[src/rtl/axis_eth_framer.sv]
// -----------------------------------------------------------------------------
// axis_eth_framer
// Ethernet TX framing stage placed in front of the AXIS-to-GMII serialiser.
// Wraps a raw MAC frame (DA..payload, no FCS) with a 0x55 preamble, the 0xD5
// SFD and a trailing CRC-32 FCS. The optional build macro ETH_PAD_EN enables
// zero padding of short frames up to MIN_PAYLOAD bytes; the pad is covered by
// the CRC. Without ETH_PAD_EN the FCS directly follows the last payload byte.
//
// Output is purely combinational from state, counters and the input stream;
// payload bytes pass through with zero latency. If the input starves once the
// payload has started, a single 0x00 byte with tuser=1/tlast=1 aborts the
// frame and the rest of the input frame is discarded.
//
// Ports:
//   axis_aclk      clock
//   axis_aresetn   asynchronous active-low reset
//   s_axis_*       8-bit raw frame input (tdata, tuser error mark, tlast,
//                  tvalid, tready)
//   m_axis_*       8-bit on-wire output (tdata, tuser -> tx_er, tlast on last
//                  FCS byte or abort byte, tvalid, tready)
// -----------------------------------------------------------------------------
module axis_eth_framer #(
  parameter int MIN_PAYLOAD = 60,
  parameter int PRE_LEN     = 7
) (
  input  logic       axis_aclk,
  input  logic       axis_aresetn,
  input  logic [7:0] s_axis_tdata,
  input  logic       s_axis_tuser,
  input  logic       s_axis_tlast,
  input  logic       s_axis_tvalid,
  output logic       s_axis_tready,
  output logic [7:0] m_axis_tdata,
  output logic       m_axis_tuser,
  output logic       m_axis_tlast,
  output logic       m_axis_tvalid,
  input  logic       m_axis_tready
);

  localparam logic [31:0] CRC_POLY = 32'hEDB88320;
  localparam logic [31:0] CRC_INIT = 32'hFFFFFFFF;

  typedef enum logic [2:0] {
    S_IDLE, S_PRE, S_SFD, S_PAYLOAD, S_PAD, S_FCS, S_DRAIN
  } state_t;

  state_t      state_q, state_d;
  logic [7:0]  pre_cnt_q, pre_cnt_d;
  logic [15:0] byte_cnt_q, byte_cnt_d;
  logic [1:0]  fcs_cnt_q, fcs_cnt_d;
  logic [31:0] crc_q, crc_d;

  logic [7:0]  mdata;
  logic        mvalid, muser, mlast, sready;

  // Reflected CRC-32, one data bit per iteration, LSB first.
  function automatic logic [31:0] crc_byte(input logic [31:0] c, input logic [7:0] b);
    logic [31:0] r;
    r = c;
    for (int i = 0; i < 8; i++) begin
      r = (r[0] ^ b[i]) ? ((r >> 1) ^ CRC_POLY) : (r >> 1);
    end
    return r;
  endfunction

  // Byte count only has to reach MIN_PAYLOAD, so it saturates there.
  function automatic logic [15:0] cnt_sat(input logic [15:0] c);
    return (c >= 16'(MIN_PAYLOAD)) ? c : c + 16'd1;
  endfunction

  always_ff @(posedge axis_aclk or negedge axis_aresetn) begin
    if (!axis_aresetn) begin
      state_q    <= S_IDLE;
      pre_cnt_q  <= '0;
      byte_cnt_q <= '0;
      fcs_cnt_q  <= '0;
      crc_q      <= CRC_INIT;
    end else begin
      state_q    <= state_d;
      pre_cnt_q  <= pre_cnt_d;
      byte_cnt_q <= byte_cnt_d;
      fcs_cnt_q  <= fcs_cnt_d;
      crc_q      <= crc_d;
    end
  end

  always_comb begin
    state_d    = state_q;
    pre_cnt_d  = pre_cnt_q;
    byte_cnt_d = byte_cnt_q;
    fcs_cnt_d  = fcs_cnt_q;
    crc_d      = crc_q;
    mdata      = 8'h00;
    mvalid     = 1'b0;
    muser      = 1'b0;
    mlast      = 1'b0;
    sready     = 1'b0;

    unique case (state_q)
      // The first preamble byte is offered as soon as input is pending; the
      // input byte itself stays in place until PAYLOAD.
      S_IDLE: begin
        mvalid = s_axis_tvalid;
        mdata  = 8'h55;
        if (s_axis_tvalid && m_axis_tready) begin
          if (PRE_LEN <= 1) begin
            state_d = S_SFD;
          end else begin
            state_d   = S_PRE;
            pre_cnt_d = 8'd1;
          end
        end
      end
      S_PRE: begin
        mvalid = 1'b1;
        mdata  = 8'h55;
        if (m_axis_tready) begin
          if (pre_cnt_q == 8'(PRE_LEN - 1)) begin
            state_d   = S_SFD;
            pre_cnt_d = '0;
          end else begin
            pre_cnt_d = pre_cnt_q + 8'd1;
          end
        end
      end
      S_SFD: begin
        mvalid = 1'b1;
        mdata  = 8'hD5;
        if (m_axis_tready) begin
          crc_d      = CRC_INIT;
          byte_cnt_d = '0;
          state_d    = S_PAYLOAD;
        end
      end
      S_PAYLOAD: begin
        mvalid = 1'b1;
        if (s_axis_tvalid) begin
          mdata  = s_axis_tdata;
          muser  = s_axis_tuser;
          sready = m_axis_tready;
          if (m_axis_tready) begin
            crc_d      = crc_byte(crc_q, s_axis_tdata);
            byte_cnt_d = cnt_sat(byte_cnt_q);
            if (s_axis_tlast) begin
`ifdef ETH_PAD_EN
              state_d = (byte_cnt_q + 16'd1 < 16'(MIN_PAYLOAD)) ? S_PAD : S_FCS;
`else
              state_d = S_FCS;
`endif
            end
          end
        end else begin
          // Starved mid-frame: the serialiser cannot idle, so abort on wire.
          mdata = 8'h00;
          muser = 1'b1;
          mlast = 1'b1;
          if (m_axis_tready) state_d = S_DRAIN;
        end
      end
`ifdef ETH_PAD_EN
      S_PAD: begin
        mvalid = 1'b1;
        mdata  = 8'h00;
        if (m_axis_tready) begin
          crc_d      = crc_byte(crc_q, 8'h00);
          byte_cnt_d = cnt_sat(byte_cnt_q);
          if (byte_cnt_q == 16'(MIN_PAYLOAD - 1)) state_d = S_FCS;
        end
      end
`endif
      S_FCS: begin
        mvalid = 1'b1;
        mdata  = ~crc_q[{fcs_cnt_q, 3'b000} +: 8];
        mlast  = (fcs_cnt_q == 2'd3);
        if (m_axis_tready) begin
          fcs_cnt_d = fcs_cnt_q + 2'd1;
          if (fcs_cnt_q == 2'd3) state_d = S_IDLE;
        end
      end
      S_DRAIN: begin
        sready = 1'b1;
        if (s_axis_tvalid && s_axis_tlast) state_d = S_IDLE;
      end
      default: state_d = S_IDLE;
    endcase
  end

  // Outputs are forced quiet while reset is held, independent of the clock.
  assign m_axis_tvalid = axis_aresetn & mvalid;
  assign m_axis_tuser  = axis_aresetn & muser;
  assign m_axis_tlast  = axis_aresetn & mlast;
  assign s_axis_tready = axis_aresetn & sready;
  assign m_axis_tdata  = axis_aresetn ? mdata : 8'h00;

endmodule

[config.mk]
export PLATFORM = asap7
export DESIGN_NAME = axis_eth_framer
export DESIGN_NICKNAME = d
export VERILOG_FILES = /design/src/rtl/axis_eth_framer.sv
export SDC_FILE = /design/constraint.sdc
export NUM_CORES = 1
export LEC_CHECK = 0
export ABC_AREA = 1
export BUFFER_PORTS_ARGS = -buffer_cell BUFx2_ASAP7_75t_R
export CORE_MARGIN = 0.75
export CORE_UTILIZATION = 37
export CORNER = BC
export DETAILED_ROUTE_END_ITERATION = 10
export PLACE_DENSITY = 0.61
export SYNTH_ARGS = -nofsm -noshare
export SYNTH_HDL_FRONTEND = slang
export SYNTH_SLANG_ARGS = --single-unit
[constraint.sdc]
# times in ps, capacitances in fF
create_clock -name axis_aclk -period 254 [get_ports axis_aclk]
set_input_delay 25.4 -clock axis_aclk [delete_from_list [all_inputs] [get_ports axis_aclk]]
set_output_delay 25.4 -clock axis_aclk [all_outputs]
set_load 10 [all_outputs]
==> results of run 1 <==
area by class of cell:
type,instances,share of cell area (%)
multi-input cells,297,54.19
flip-flops and latches,45,26.47
repair buffers,56,7.557
well taps,90,4.072
inverters,46,3.394
tie cells,45,3.054
clock buffers,6,1.154
clock inverters,1,0.1131
flip-flops by register name, summed over array words and instances (netlist names):
signal	count
state_q	3
pre_cnt_q	8
crc_q	32
fcs_cnt_q	2
layer usage:
metal	wire length (um)	vias up	global-route usage, %
M7	0	-	0
M1	-	1489	-
M2	498	2308	18.81
M5	26	0	2.145
M6	0	0	0
M3	660	197	18.06
M4	79	24	1.546
placed cells by master (no fill, tap or decap), types with 3 or more instances in the layout:
cell type / synthesis / routed
XOR2x2: 49 / 49
DFFASRHQNx1: 45 / 45
TIEHIx1: 1 / 45
NAND2x1: 44 / 43
INVx1: 41 / 36
OA21x2: 33 / 33
BUFx3: 3 / 32
AO21x1: 27 / 27
NOR2x1: 27 / 27
AOI22x1: 25 / 25
OAI21x1: 22 / 22
BUFx2: 3 / 18
AOI21x1: 16 / 16
AND3x1: 10 / 9
INVx2: 4 / 8
XNOR2x2: 8 / 8
AND2x2: 6 / 6
AND4x1: 5 / 5
BUFx4: 0 / 5
BUFx4f: 2 / 4
INVx3: 1 / 3
AO221x1: 3 / 3
OA211x2: 3 / 3
XOR2x1: 3 / 3
NAND3x1: 3 / 3
power by group:
group / total, mW / switching [mW] / internal (mW) / leakage, nW
clock network: 0.166 / 0.0899 / 0.0761 / 0.658
logic: 2.12 / 1.17 / 0.951 / 32.7
registers: 0.546 / 0.124 / 0.422 / 5.49
total: 2.83 / 1.38 / 1.45 / 38.9
final timing paths:
kind | slack [ps] | endpoint | cells past startpoint | start
hold / removal | 16 | fcs_cnt_q[0] | 3 | m_axis_tready
setup reg to reg | 29 | crc_q[24] | 5 | crc_q[4]
min in group asynchronous | 18 | pre_cnt_q[0] | 3 | axis_aresetn
setup / recovery | 2 | m_axis_tdata[2] | 7 | fcs_cnt_q[1]
hold reg to reg | 39 | crc_q[17] | 1 | crc_q[17]
max in group asynchronous | 191 | crc_q[9] | 3 | axis_aresetn
worst max-delay path, cell delays in order (launching register included):
cell and delay, ps:
DFFASRHQNx1 46, INVx1 15, BUFx3 23, AO21x1 19
AO21x1 15, OA211x2 26, OA21x2 17, BUFx3 20
logic make-up after synthesis:
group	Yosys count	share of synthesized area [%]
DFF	45	30.88
buffers and inverters	58	6.149
xor gates and xnor gates	60	17.50
and+or+nand+nor	101	17.00
other	1	0.07918
AOI/OAI and AO/OA	136	28.40
repair_timing:
action                                  4_1_cts  5_1_grt
hold endpoints to repair                      8        0
setup buffers                                 8        5
hold buffers                                  2        0
endpoints found under the setup margin        9        9
gates resized for setup                       8       15
per-stage QoR:
step	std cells	hold WS [ps]	instance area, um2
2_1_floorplan	445	-0.3917	57.17
3_3_place_gp	565	32.62	61.86
3_5_place_dp	565	33.05	61.86
4_1_cts	582	12.07	63.66
5_1_grt	586	13.30	64.44
6_report	586	15.91	64.44
==> results.cfg, run 1 <==
[outcome]
outcome = completed

[critical_path]
worst_ep_required_time_ps = 229
crit_fanout = 7
crit_type = reg2out
cp-start-kind = flop
end_kind = primary output
critical_path_arrival_ps = 226

[routing]
routed-via-count = 4018
drt-pass1-iter-count = 4
antenna_left = 0
wl_um = 1265
vias_per_cell = 6.857
wl_per_cell_um = 2.159
drc_errors = 0
dr.first_iter.drc_count = 66

[die]
rows = 45
die_w_um = 13.72
die_y_um = 13.72
fp.coreArea_um2 = 148.3
die-area_um2 = 188.2
ios = 26
start_util_pct = 37.26

[min_path]
hold_path.class = in2reg

[cts]
clkTransAtPathRegs_ps = 20
cts_root_buf = BUFx4
clkSinkCount = 45
cts_tree = done
cts_max_level = 2
cts_max_path_buffers = 2
numCtsBuffers = 5
insertion_delay_ps = 44

[synthesis]
synth_area_um2 = 55.24
synthTopCellsByArea = DFFASRHQNx1 (31%), XOR2x2 (14%), NAND2x1 (7.0%), AOI22x1 (6.6%), OA21x2 (6.1%)
netlist_instances = 401
netlist-cell-type-count = 36
async_reset_ff_share_pct = 100.0
dominantRegCellSynth = DFFASRHQNx1
yosys.area.top_type_share_pct = 30.88
yosysWarnings = 1
avgSynthCellArea_um2 = 0.1378
yosys-top-cells-count = XOR2x2 (49), DFFASRHQNx1 (45), NAND2x1 (44)
seq_area_frac_synth_pct = 30.88
synth_most_common_cell = XOR2x2
synth.largest_area_cell = DFFASRHQNx1
ys_ff_latch = 45

[placement]
gp_congestion = 0.5700
place_ws_ps = 32.25
io_buffer_count = 25
dp_hpwl_um = 966.5

[timing]
maxSlewViolCount = 0
setup_viol = 0
slew_headroom_pct = 77.12
hold_viol_final = 0
worst_slack_ps = 2.197
finClkSkew_ps = 2.823
max_freq_ghz = 3.971
finalCritPeriodShare_pct = 99.14
rsz0062_at_grt = yes
tns_ps = 0
tightest_slew_ps = 73.22
fin_crit_ps = 251.8

[global_routing]
gr-total-overflow = 0
grt_use_total_pct = 8.415
grt_max_degree = 25
grt_first_pass_wirelength_um = 1967
grt_pass1_vias = 3729

[pwr]
total_power_mw = 2.833
peakVddDrop_uv = 8059
power.density_mw_per_mm2 = 43960
p_leak_nw = 38.89

[finish]
nets = 510
area_delta_synth_final_pct = 16.65
area.sequential_um2 = 17.06
multi_input_area_um2 = 34.92
drive_gt1_share_pct = 35.69
antenna_cells = 0
fill_cells = 777
utilization_pct = 43.46

[flow_run]
cap_violations = 0
Note: power is estimated with default switching activity, not from simulation.
==> run 2: changes to the inputs <==
--- a/config.mk
+++ b/config.mk
@@ -6,12 +6,14 @@
 export NUM_CORES = 1
 export LEC_CHECK = 0
 export ABC_AREA = 1
+export ABC_CLOCK_PERIOD_IN_PS = 210
 export BUFFER_PORTS_ARGS = -buffer_cell BUFx2_ASAP7_75t_R
 export CORE_MARGIN = 0.75
 export CORE_UTILIZATION = 37
 export CORNER = BC
+export CTS_CLUSTER_DIAMETER = 50
 export DETAILED_ROUTE_END_ITERATION = 10
-export PLACE_DENSITY = 0.61
+export PLACE_DENSITY = 0.63
 export SYNTH_ARGS = -nofsm -noshare
 export SYNTH_HDL_FRONTEND = slang
 export SYNTH_SLANG_ARGS = --single-unit
==> constraint.sdc (replaced) <==
# times in ps, capacitances in fF
create_clock -name axis_aclk -period 210 [get_ports axis_aclk]
set_input_delay 21 -clock axis_aclk [delete_from_list [all_inputs] [get_ports axis_aclk]]
set_output_delay 21 -clock axis_aclk [all_outputs]
set_load 10 [all_outputs]
==> run 2 against run 1 <==
Net effect:
- sequential cell count stayed put
- combinational power is 33% higher
- highest routed layer unchanged
- cell count rose by 4.9%
- the flow now finishes with violations (setup timing)
- setup slack got worse by 32 ps
- critical path depth unchanged
- critical path type unchanged
==> results.cfg, run 2 (synthesis gave the netlist of run 1 again) <==
[routing]
wl_um = 1309
antenna_left = 0
dr.first_iter.drc_count = 68
drt-pass1-iter-count = 2
drc_errors = 0
wl_per_cell_um = 2.128
vias_per_cell = 6.863
routed-via-count = 4221

[global_routing]
grtUsagem3_pct = 18.27
use_m2_pct = 19.43
grt_max_degree = 25
grt_use_total_pct = 8.559
grt_most_used_layer = M2
grt_pass1_vias = 3870
grt_first_pass_wirelength_um = 2021
grt.m4_usage_pct = 1.714
gr-total-overflow = 0

[timing]
hold_viol_final = 0
finClkSkew_ps = 3.353
rsz0062_at_grt = yes
finalCritPeriodShare_pct = 114.4
max_freq_ghz = 4.161
worst_slack_ps = -30.30
tightest_slew_ps = 63.05
hold_slack_ps = 6.917
slew_headroom_pct = 80.30
tns_ps = -234.7
setup_viol = 10
fin_crit_ps = 240.3
maxSlewViolCount = 0

[critical_path]
crit_fanout = 4
rr_worst_depth = 9
crit_path_top_delay_cell = DFFASRHQNx1
cp-start-kind = flop
critPathBufInv = 3
worst_ep_required_time_ps = 189
path_cells = BUFx3 > AND3x4 > BUFx6f > OA21x2 > OA211x2 > OA21x2 > BUFx6f
crit_family = compound AO/OA/AOI/OAI gates
r2r_end = state_q[1]
end_kind = primary output
path_depth = 7
cpPeakStageDelay_ps = 46
crit_type = reg2out
critical_path_arrival_ps = 219
reg2reg_slack_ps = 2
r2r_start = state_q[2]

[cts]
clkSinkCount = 45
cts_root_buf = BUFx4
cts_tree = done
insertion_delay_ps = 45
numCtsBuffers = 5
cts_max_level = 2
cts_max_path_buffers = 2
clkTransAtPathRegs_ps = 19

[finish]
layout_common_cells = XOR2x2 (49), DFFASRHQNx1 (45), TIEHIx1 (45)
drive_gt1_share_pct = 41.52
nets = 538
fill_cells = 745
final_area_um2 = 68.86
regMostFlops = crc_q
largest_reg_flops = 32
utilization_pct = 46.44
area_delta_synth_final_pct = 24.65
layoutNonFillerInstCount = 615
largest_registers = crc_q x32, pre_cnt_q x8, state_q x3
antenna_cells = 0
final_common_cell = XOR2x2

[placement]
place_ws_ps = 2.148
dp_hpwl_um = 980.5
dp.cells = 586
place_area_um2 = 63.86
gp_congestion = 0.5888
io_buffer_count = 25

[pwr]
total_power_mw = 3.680
power.density_mw_per_mm2 = 53450
p_leak_nw = 44.17
peakVddDrop_uv = 12670

[min_path]
hp-start = m_axis_tready
hold_path.class = in2reg
whs_endpoint = fcs_cnt_q[0]
holdPathStages = 3

[die]
rows = 45
die_y_um = 13.72
fp.coreArea_um2 = 148.3
start_util_pct = 37.26
ios = 26
die-area_um2 = 188.2
die_w_um = 13.72

[flow_run]
cap_violations = 0

[outcome]
outcome = complete, but fails checks
violations = setup timing
run 2: changes by cell type in the layout (fill, tap and decap cells not counted), moves of 3 or more:
cell / change
BUFx4f: -3
NOR2x1: -4
NOR2x2: +4
INVx1: -4
INVx3: +4
BUFx6f: +22
BUFx3: +12
run 2: per-layer routing:
layer	part of all wire [%]	routed length, um
M2	38	502
M3	53	689
M4	7.6	100
M5	1.3	17
M6	0	0
M7	0	0
run 2: worst reg2reg max path: stages (launching register included):
cell and delay (ps):
DFFASRHQNx1 48, BUFx3 19, BUFx3 15, BUFx6f 13, OR3x1 27, AO22x1 28
NAND2x2 15, INVx1 11, NAND2x1 19, OAI21x1 10
run 2: how the worst max path moves through the flow:
stage,slack (ps),from,to
after global routing,-36,fcs_cnt_q[0],m_axis_tdata[2]
final,-30,state_q[1],m_axis_tdata[2]
after global placement,2,fcs_cnt_q[1],m_axis_tdata[5]
after floorplan,2,fcs_cnt_q[0],m_axis_tdata[4]
after CTS,-30,state_q[1],m_axis_tdata[2]
after detailed placement,2,fcs_cnt_q[1],m_axis_tdata[3]
run 2: repair_timing:
| item | 4_1_cts | 5_1_grt |
|---|---|---|
| hold endpoints to repair | 6 | 2 |
| setup buffers | 13 | 7 |
| resized for setup | 55 | 26 |
| pin swaps | 15 | 11 |
| hold buffers | 1 | 1 |
| setup endpoints to repair | 11 | 39 |
run 2: report_power, final:
part | internal, mW | switching (mW)
Sequential | 0.510 | 0.136
Clock | 0.0873 | 0.113
Combinational | 1.33 | 1.50
Total | 1.93 | 1.75
run 2: cell type report:
class	count	area, um2	area share [%]
tap	90	2.624	3.811
tie	45	1.968	2.858
sequential	45	17.06	24.77
inverter	46	2.362	3.430
clock buffer	7	0.7582	1.101
timing repair buffer	84	8.558	12.43
multi-input combinational	297	35.46	51.49
clock inverter	1	0.07290	0.1059
==> run 3: changes to the inputs <==
--- a/config.mk
+++ b/config.mk
@@ -7,13 +7,14 @@
 export LEC_CHECK = 0
 export ABC_AREA = 1
 export ABC_CLOCK_PERIOD_IN_PS = 210
-export BUFFER_PORTS_ARGS = -buffer_cell BUFx2_ASAP7_75t_R
 export CORE_MARGIN = 0.75
 export CORE_UTILIZATION = 37
 export CORNER = BC
 export CTS_CLUSTER_DIAMETER = 50
 export DETAILED_ROUTE_END_ITERATION = 10
-export PLACE_DENSITY = 0.63
+export DONT_BUFFER_PORTS = 1
+export GPL_TIMING_DRIVEN = 0
+export PLACE_DENSITY = 0.61
 export SYNTH_ARGS = -nofsm -noshare
 export SYNTH_HDL_FRONTEND = slang
 export SYNTH_SLANG_ARGS = --single-unit
==> run 3 against run 2 <==
Net effect:
- global-route usage up 0.087 points
- the flow still finishes with violations (setup timing)
- via count down 0.38%
- first-iteration DRC count down 56%
- sequential share of layout area up 0.25 points
- setup slack worse by 1.3 ps
- largest cell class unchanged
- clock skew up 0.068 ps
==> results.cfg, run 3 (synthesis gave the netlist of run 1 again) <==
[critical_path]
worst_ep_required_time_ps = 189
cpPeakStageDelay_ps = 48
critPathBufInv = 2
critical_path_arrival_ps = 221
r2r_start = state_q[2]
crit_path_top_delay_cell = DFFASRHQNx1
crit_top_cell = OA21x2
cp-start-kind = flop
crit_family = compound AO/OA/AOI/OAI gates
reg2reg_slack_ps = -7
rr_worst_depth = 11
crit_type = reg2out
r2r_end = pre_cnt_q[3]
path_cells = BUFx3 > AND3x4 > BUFx4f > OA21x2 > OA211x2 > OA21x2
end_kind = primary output
startpoint = state_q[1]
crit_fanout = 4

[global_routing]
grt_first_pass_wirelength_um = 2008
gr-total-overflow = 0
grt_use_total_pct = 8.647
grt_max_degree = 46
grt_pass1_vias = 3594

[finish]
final_area_um2 = 68.16
nets = 532
largest_reg_flops = 32
area_delta_synth_final_pct = 23.38
regMostFlops = crc_q
fill_cells = 717
layout_common_cells = BUFx3 (57), XOR2x2 (49), DFFASRHQNx1 (45), TIEHIx1 (45), NAND2x1 (40)
largest_registers = crc_q x32, pre_cnt_q x8, state_q x3
multi_input_area_um2 = 35.34
final_common_cell = BUFx3
antenna_cells = 0
area.sequential_um2 = 17.06
layoutNonFillerInstCount = 609
drive_gt1_share_pct = 40.27

[die]
die_y_um = 13.72
fp.coreArea_um2 = 148.3
ios = 26
die-area_um2 = 188.2
die_w_um = 13.72
start_util_pct = 37.26
rows = 45

[routing]
antenna_left = 0
wl_m2_um = 503
routed-via-count = 4205
vias_per_cell = 6.905
dr.first_iter.drc_count = 30
drt-pass1-iter-count = 4
wl_per_cell_um = 2.194
wl_m3_um = 683
wl_um = 1336
drc_errors = 0
routed-wl-m4_um = 127

[placement]
place_ws_ps = -26.39
io_buffer_count = 0
dp_hpwl_um = 923.5
gp_congestion = 0.5849
place_area_um2 = 59.84
dp.cells = 535

[timing]
hold_slack_ps = 1.501
finClkSkew_ps = 3.421
maxSlewViolCount = 0
worst_slack_ps = -31.64
hold_viol_final = 0
setup_viol = 27
finalCritPeriodShare_pct = 115.1
max_freq_ghz = 4.138
rsz0062_at_grt = yes
tightest_slew_ps = 197.4
slew_headroom_pct = 38.32
fin_crit_ps = 241.6

[cts]
cts_max_path_buffers = 2
clkTransAtPathRegs_ps = 22
clkSinkCount = 45
numCtsBuffers = 5
cts_tree = done
cts_root_buf = BUFx4
insertion_delay_ps = 45
cts_max_level = 2

[min_path]
whs_endpoint = pre_cnt_q[4]
hp-start = m_axis_tready
hold_path.class = in2reg
holdPathStages = 4

[outcome]
outcome = complete, but fails checks
violations = setup timing

[pwr]
p_leak_nw = 43.61
power.density_mw_per_mm2 = 55580
peakVddDrop_uv = 11780

[flow_run]
cap_violations = 0
run 3: how the worst max path moves through the flow:
stage | slack, ps | endpoint | depth (start not counted)
2_1_floorplan | 2 | m_axis_tdata[4] | 7
3_3_place_gp | -27 | s_axis_tready | 6
3_5_place_dp | -26 | s_axis_tready | 6
4_1_cts | -31 | m_axis_tdata[3] | 7
5_1_grt | -38 | m_axis_tdata[2] | 6
6_report | -32 | m_axis_tdata[2] | 6
run 3: metal layers:
| layer | share of wire [%] | track usage [%] |
|---|---|---|
| M4 | 9.5 | 2.194 |
| M6 | 0 | 0 |
| M7 | 0 | 0 |
| M3 | 51 | 18.01 |
| M2 | 38 | 20.02 |
| M5 | 1.6 | 1.488 |
run 3: power by group:
part | internal (mW) | leakage (nW) | total (mW) | switching (mW)
Clock | 0.0946 | 0.707 | 0.213 | 0.118
Combinational | 1.41 | 37.4 | 2.93 | 1.52
Sequential | 0.511 | 5.49 | 0.647 | 0.136
Total | 2.02 | 43.6 | 3.79 | 1.77
run 3: worst register-to-register path, stage by stage, from the launching register on:
cell and delay (ps):
DFFASRHQNx1 44, BUFx6f 16, BUFx3 14, BUFx6f 15, AND2x4 16, AND3x4 17, AO21x1 19, NOR2x1 12
BUFx6f 17, BUFx6f 16, AOI21x1 7, AOI211x1 11
run 3: final cells by class:
type                            count  area share [%]
Tie cell                           45           2.888
Clock buffer                        6           1.091
Clock inverter                      2          0.2139
Sequential cell                    45           25.03
Timing Repair Buffer               66           9.112
Tap cell                           90           3.850
Inverter                           46           3.722
Buffer                             12           2.246
Multi-Input combinational cell    297           51.85
run 3: through the flow:
stage,utilization [%],setup TNS [ps],power [mW]
global placement,40.35,-380.0,3.061
global route,45.97,-504.6,3.908
floorplan,-,0,2.853
finish,45.97,-332.6,3.788
CTS,43.69,-297.8,3.535
detailed placement,40.35,-377.8,3.076
run 3: what timing repair did:
item	in CTS	in global routing
pin swaps	15	14
setup buffers	30	34
setup endpoints to repair	40	44
hold buffers	2	0
resized for setup	44	6
endpoints found under the hold margin	50	0
